$ cat src/rtl/async_fifo_rd_ctrl.sv
// Read-side controller of the async FIFO: Gray read pointers, RAM fetch on !EMPTY,
// and a 2-entry first-word-fall-through output buffer with valid/ready handshake.
module async_fifo_rd_ctrl #(
    parameter int C_DEPTH_BITS = 10,
    parameter int C_DATA_WIDTH = 32
) (
    input  logic                    RD_CLK,
    input  logic                    wDirClr,
    input  logic                    EMPTY,
    output logic [C_DEPTH_BITS-1:0] RD_PTR,
    output logic [C_DEPTH_BITS-1:0] RD_PTR_P1,
    output logic                    RD_VALID,
    output logic                    RAM_RD_EN,
    output logic [C_DEPTH_BITS-1:0] RAM_RD_ADDR,
    input  logic [C_DATA_WIDTH-1:0] RAM_RD_DATA,
    output logic [C_DATA_WIDTH-1:0] DOUT,
    output logic                    DOUT_VALID,
    input  logic                    DOUT_READY
);

    function automatic logic [C_DEPTH_BITS-1:0] gray(input logic [C_DEPTH_BITS-1:0] x);
        return x ^ (x >> 1);
    endfunction

    logic [C_DEPTH_BITS-1:0] bin_q, bin_d, bin_p1_d;
    logic [C_DEPTH_BITS-1:0] rd_ptr_q, rd_ptr_p1_q;
    logic                    rd_valid_q;
    logic                    in_fl_q;
    logic [1:0]              occ_q, occ_d;
    logic                    hd_q, hd_d;
    logic                    tail;
    logic [C_DATA_WIDTH-1:0] ob_q [2];
    logic [1:0]              cnt;
    logic                    pop, fetch, wr;

    always_comb begin
        cnt      = occ_q + {1'b0, in_fl_q};
        pop      = (occ_q != 2'd0) & DOUT_READY;
        fetch    = ~EMPTY & ~wDirClr & ((cnt < 2'd2) | pop);
        // The word fetched last cycle is on RAM_RD_DATA now; the credit rule keeps occ_q < 2 here.
        wr       = in_fl_q;
        tail     = hd_q ^ occ_q[0];
        bin_d    = bin_q + {{(C_DEPTH_BITS-1){1'b0}}, fetch};
        bin_p1_d = bin_d + {{(C_DEPTH_BITS-1){1'b0}}, 1'b1};
        hd_d     = hd_q ^ pop;
        occ_d    = occ_q;
        case ({wr, pop})
            2'b10:   occ_d = occ_q + 2'd1;
            2'b01:   occ_d = occ_q - 2'd1;
            default: occ_d = occ_q;
        endcase
    end

    always_ff @(posedge RD_CLK or posedge wDirClr) begin
        if (wDirClr) begin
            bin_q       <= '0;
            rd_ptr_q    <= '0;
            rd_ptr_p1_q <= {{(C_DEPTH_BITS-1){1'b0}}, 1'b1};
            rd_valid_q  <= 1'b0;
            in_fl_q     <= 1'b0;
            occ_q       <= '0;
            hd_q        <= 1'b0;
            ob_q[0]     <= '0;
            ob_q[1]     <= '0;
        end else begin
            bin_q       <= bin_d;
            rd_ptr_q    <= gray(bin_d);
            rd_ptr_p1_q <= gray(bin_p1_d);
            rd_valid_q  <= fetch;
            in_fl_q     <= fetch;
            occ_q       <= occ_d;
            hd_q        <= hd_d;
            if (wr) ob_q[tail] <= RAM_RD_DATA;
        end
    end

    assign RD_PTR      = rd_ptr_q;
    assign RD_PTR_P1   = rd_ptr_p1_q;
    assign RD_VALID    = rd_valid_q;
    assign RAM_RD_EN   = fetch;
    assign RAM_RD_ADDR = bin_q;
    assign DOUT        = ob_q[hd_q];
    assign DOUT_VALID  = (occ_q != 2'd0);

endmodule

$ cat config.mk
export PLATFORM = asap7
export DESIGN_NAME = async_fifo_rd_ctrl
export DESIGN_NICKNAME = d
export VERILOG_FILES = /design/src/rtl/async_fifo_rd_ctrl.sv
export SDC_FILE = /design/constraint.sdc
export NUM_CORES = 1
export LEC_CHECK = 0
export ABC_AREA = 1
export BUFFER_PORTS_ARGS = -buffer_cell BUFx2_ASAP7_75t_R
export CAP_MARGIN = 20
export CORE_ASPECT_RATIO = 1.4
export CORE_MARGIN = 1
export CORE_UTILIZATION = 45
export CORNER = BC
export DETAILED_ROUTE_END_ITERATION = 12
export PLACE_DENSITY = 0.68
export SETUP_SLACK_MARGIN = 50.0
export SYNTH_ARGS = -nofsm -noshare
export SYNTH_HDL_FRONTEND = slang
export SYNTH_SLANG_ARGS = --single-unit
export TNS_END_PERCENT = 20
$ cat constraint.sdc
# times in ps, capacitances in fF
create_clock -name RD_CLK -period 555 [get_ports RD_CLK]
set_input_delay 166.5 -clock RD_CLK [delete_from_list [all_inputs] [get_ports RD_CLK]]
set_output_delay 166.5 -clock RD_CLK [all_outputs]
set_load 5 [all_outputs]
==> impl_metrics.tcl <==
set metrics [dict create \
    run_status "completed" \
    ir_drop_v 0.00530 \
    tns_ps 0 \
    avgSynthCellArea_um2 0.159 \
    grt_pass1_vias 4568 \
    synth_cell_types 26 \
    end_kind "output pin" \
    die_w_um 12.8 \
    grt_overflow_total 0 \
    syn_to_final_growth_pct 19.8 \
    dpl.cell_count 741 \
    ios 101 \
    holdPathStages 2 \
    powerDensity_mw_per_mm2 18000 \
    drv_cap 0 \
    cts_buffer_depth 2 \
    reg2regPathDepth 11 \
    crit_fanout 4 \
    yosysWarnings 1 \
    postCtsSetupBuffers 0 \
    wl_um 1300 \
    drc 0 \
    leakagePower_nw 43.1 \
    syn_area_um2 72.8 \
    drtIter0Drc 95 \
    ant_nets 0 \
    grt_pass1_wl_um 2160 \
    ctsResizeCount 0 \
    start_util_pct 45.9 \
    critPathLaunchType "input pin" \
    grt_start_max_net_pins 65 \
    std_cell_rows 55 \
    report.final.slew_viol_count 0 \
    fill_cells 827 \
    cp.arrival_ps 246 \
    layoutNonFillerInstCount 756 \
    path_class "input pin to output pin" \
    synth_top_flop_cell "DFFASRHQNx1" \
    synth-seq-cells 97 \
    fp.dieH_um 17.1 \
    core-area_um2 159 \
    wire_per_inst_um 1.72 \
    synth.most_common_cell "DFFASRHQNx1" \
    synth_cells 457 \
    netlist.area_leader.share_pct 50.5 \
    synth_area_leaders "DFFASRHQNx1, NAND2x1, OA21x2" \
    dp_hpwl_um 927 \
    clock.fmax_mhz 2420 \
    hold_path.class "flip-flop to flip-flop" \
    finalCritPeriodShare_pct 74.3 \
    clk_pin_slew_ps 18 \
    rsz0062_at_grt "no" \
    final_nets 678 \
    yosysTopAreaCell "DFFASRHQNx1" \
    finClkSkew_ps 2.88 \
    root_buffer "BUFx4" \
    via_per_inst 5.93 \
    die-area_um2 217 \
    cts_htree_levels 3 \
    num_vias 4481 \
    cts_hold_buf 0 \
    setup_viol 0 \
    slew_headroom_pct 27.9 \
    grt_usage_pct 7.57 \
    fin_crit_ps 413 \
    power.total_w 0.00157 \
    antenna_cells 0 \
    hold_ws_ps 47.2 \
    cp.required_ps 389 \
    gp_congestion 0.546 \
    portBuffers 100 \
    hold_violations 0 \
    seq_area_frac_synth_pct 50.5 \
    drt_first_pass_iters 3 \
    numCtsBuffers 9 \
    layout-drive-gt1-share_pct 41.2 \
    ys_top_cells_by_count "DFFASRHQNx1, NAND2x1, OA21x2" \
    cts_tree "built" \
    clock-sinks 97 \
    async_flop_share_pct 100 \
    clock_latency_ps 48 \
    worst-slew-pin-transition_ps 231 \
]
[flip-flops by register name, summed over array words and instances (netlist names)]
name         flops
ob_q            64
RD_PTR           9
RD_PTR_P1       10
hd_q             1
in_fl_q          1
RAM_RD_ADDR     10
occ_q            2
[final cells by class]
type                       count  area, µm²  area share, %
tie                           97       4.24           4.86
clock buffer                  13       1.41           1.62
sequential                    97       36.8           42.1
tap                          110       3.21           3.68
clock inverter                 2      0.160          0.184
inverter                      44       2.03           2.32
timing repair buffer         103       7.61           8.72
multi-input combinational    290       31.8           36.5
[cell usage in the layout, fill, tap and decap left out, types with 2 or more instances in the layout]
master / instances
NOR2x1: 11
NOR2x2: 4
XOR2x2: 27
BUFx3: 2
INVx3: 2
NAND2x2: 5
NAND2x1: 75
INVx2: 5
NOR3x1: 8
BUFx4: 9
AO21x1: 4
NAND3x2: 2
NAND3x1: 3
OAI21x1: 6
XOR2x1: 2
AOI21x1: 36
AND2x2: 35
BUFx2: 102
OA21x2: 64
BUFx8: 2
DFFASRHQNx1: 97
INVx1: 38
XNOR2x2: 3
TIEHIx1: 97
AND3x1: 3
[final timing paths]
kind	startpoint	to	slack, ps
max	wDirClr	RAM_RD_EN	142
min	ob_q[46]$_DFFE_PP0P_	ob_q[46]$_DFFE_PP0P_	47
max reg2reg	occ_q[0]$_DFFE_PP0P_	RD_PTR_P1[8]$_DFF_PP0_	263
min reg2reg	ob_q[46]$_DFFE_PP0P_	ob_q[46]$_DFFE_PP0P_	47
max in group asynchronous	wDirClr	ob_q[14]$_DFFE_PP0P_	294
min in group asynchronous	wDirClr	RD_PTR_P1[3]$_DFF_PP0_	166
[kinds of logic (layout without fill, tap and decap cells)]
group,count (synthesis),in the layout,synth area share [%]
XOR/XNOR,32,32,7.09
other,1,97,0.0601
AND/OR/NAND/NOR,148,148,20.4
flip-flops,97,97,50.5
AO/OA/AOI/OAI,110,110,16.2
buffers and inverters,69,162,5.83
[per-stage QoR]
stage	setup WS (ps)	utilization (%)	cell area, µm²
after floorplan	135	-	77.0
after global placement	143	54.0	85.7
after detailed placement	143	54.0	85.7
after CTS	142	55.0	87.3
after global routing	133	55.0	87.3
final	142	55.0	87.3
[power by group]
part | internal (W) | switching (W)
Clock | 0.0000617 | 0.0000825
Sequential | 0.000444 | 0.0000974
Combinational | 0.000408 | 0.000475
Total | 0.000914 | 0.000655
[routing by layer]
metal,vias up,wire length (µm),GRT usage [%]
M2,2497,444,15.3
M7,-,0,0
M6,0,0,0
M4,59,117,2.77
M1,1697,-,-
M5,0,51,2.37
M3,228,690,16.5
[worst max-delay path, cell delays in order]
cell and delay (ps):
BUFx2 13, NOR2x1 11, INVx1 13, AOI21x1 18, BUFx2 24
No activity file was read; power rests on OpenSTA's default activity.
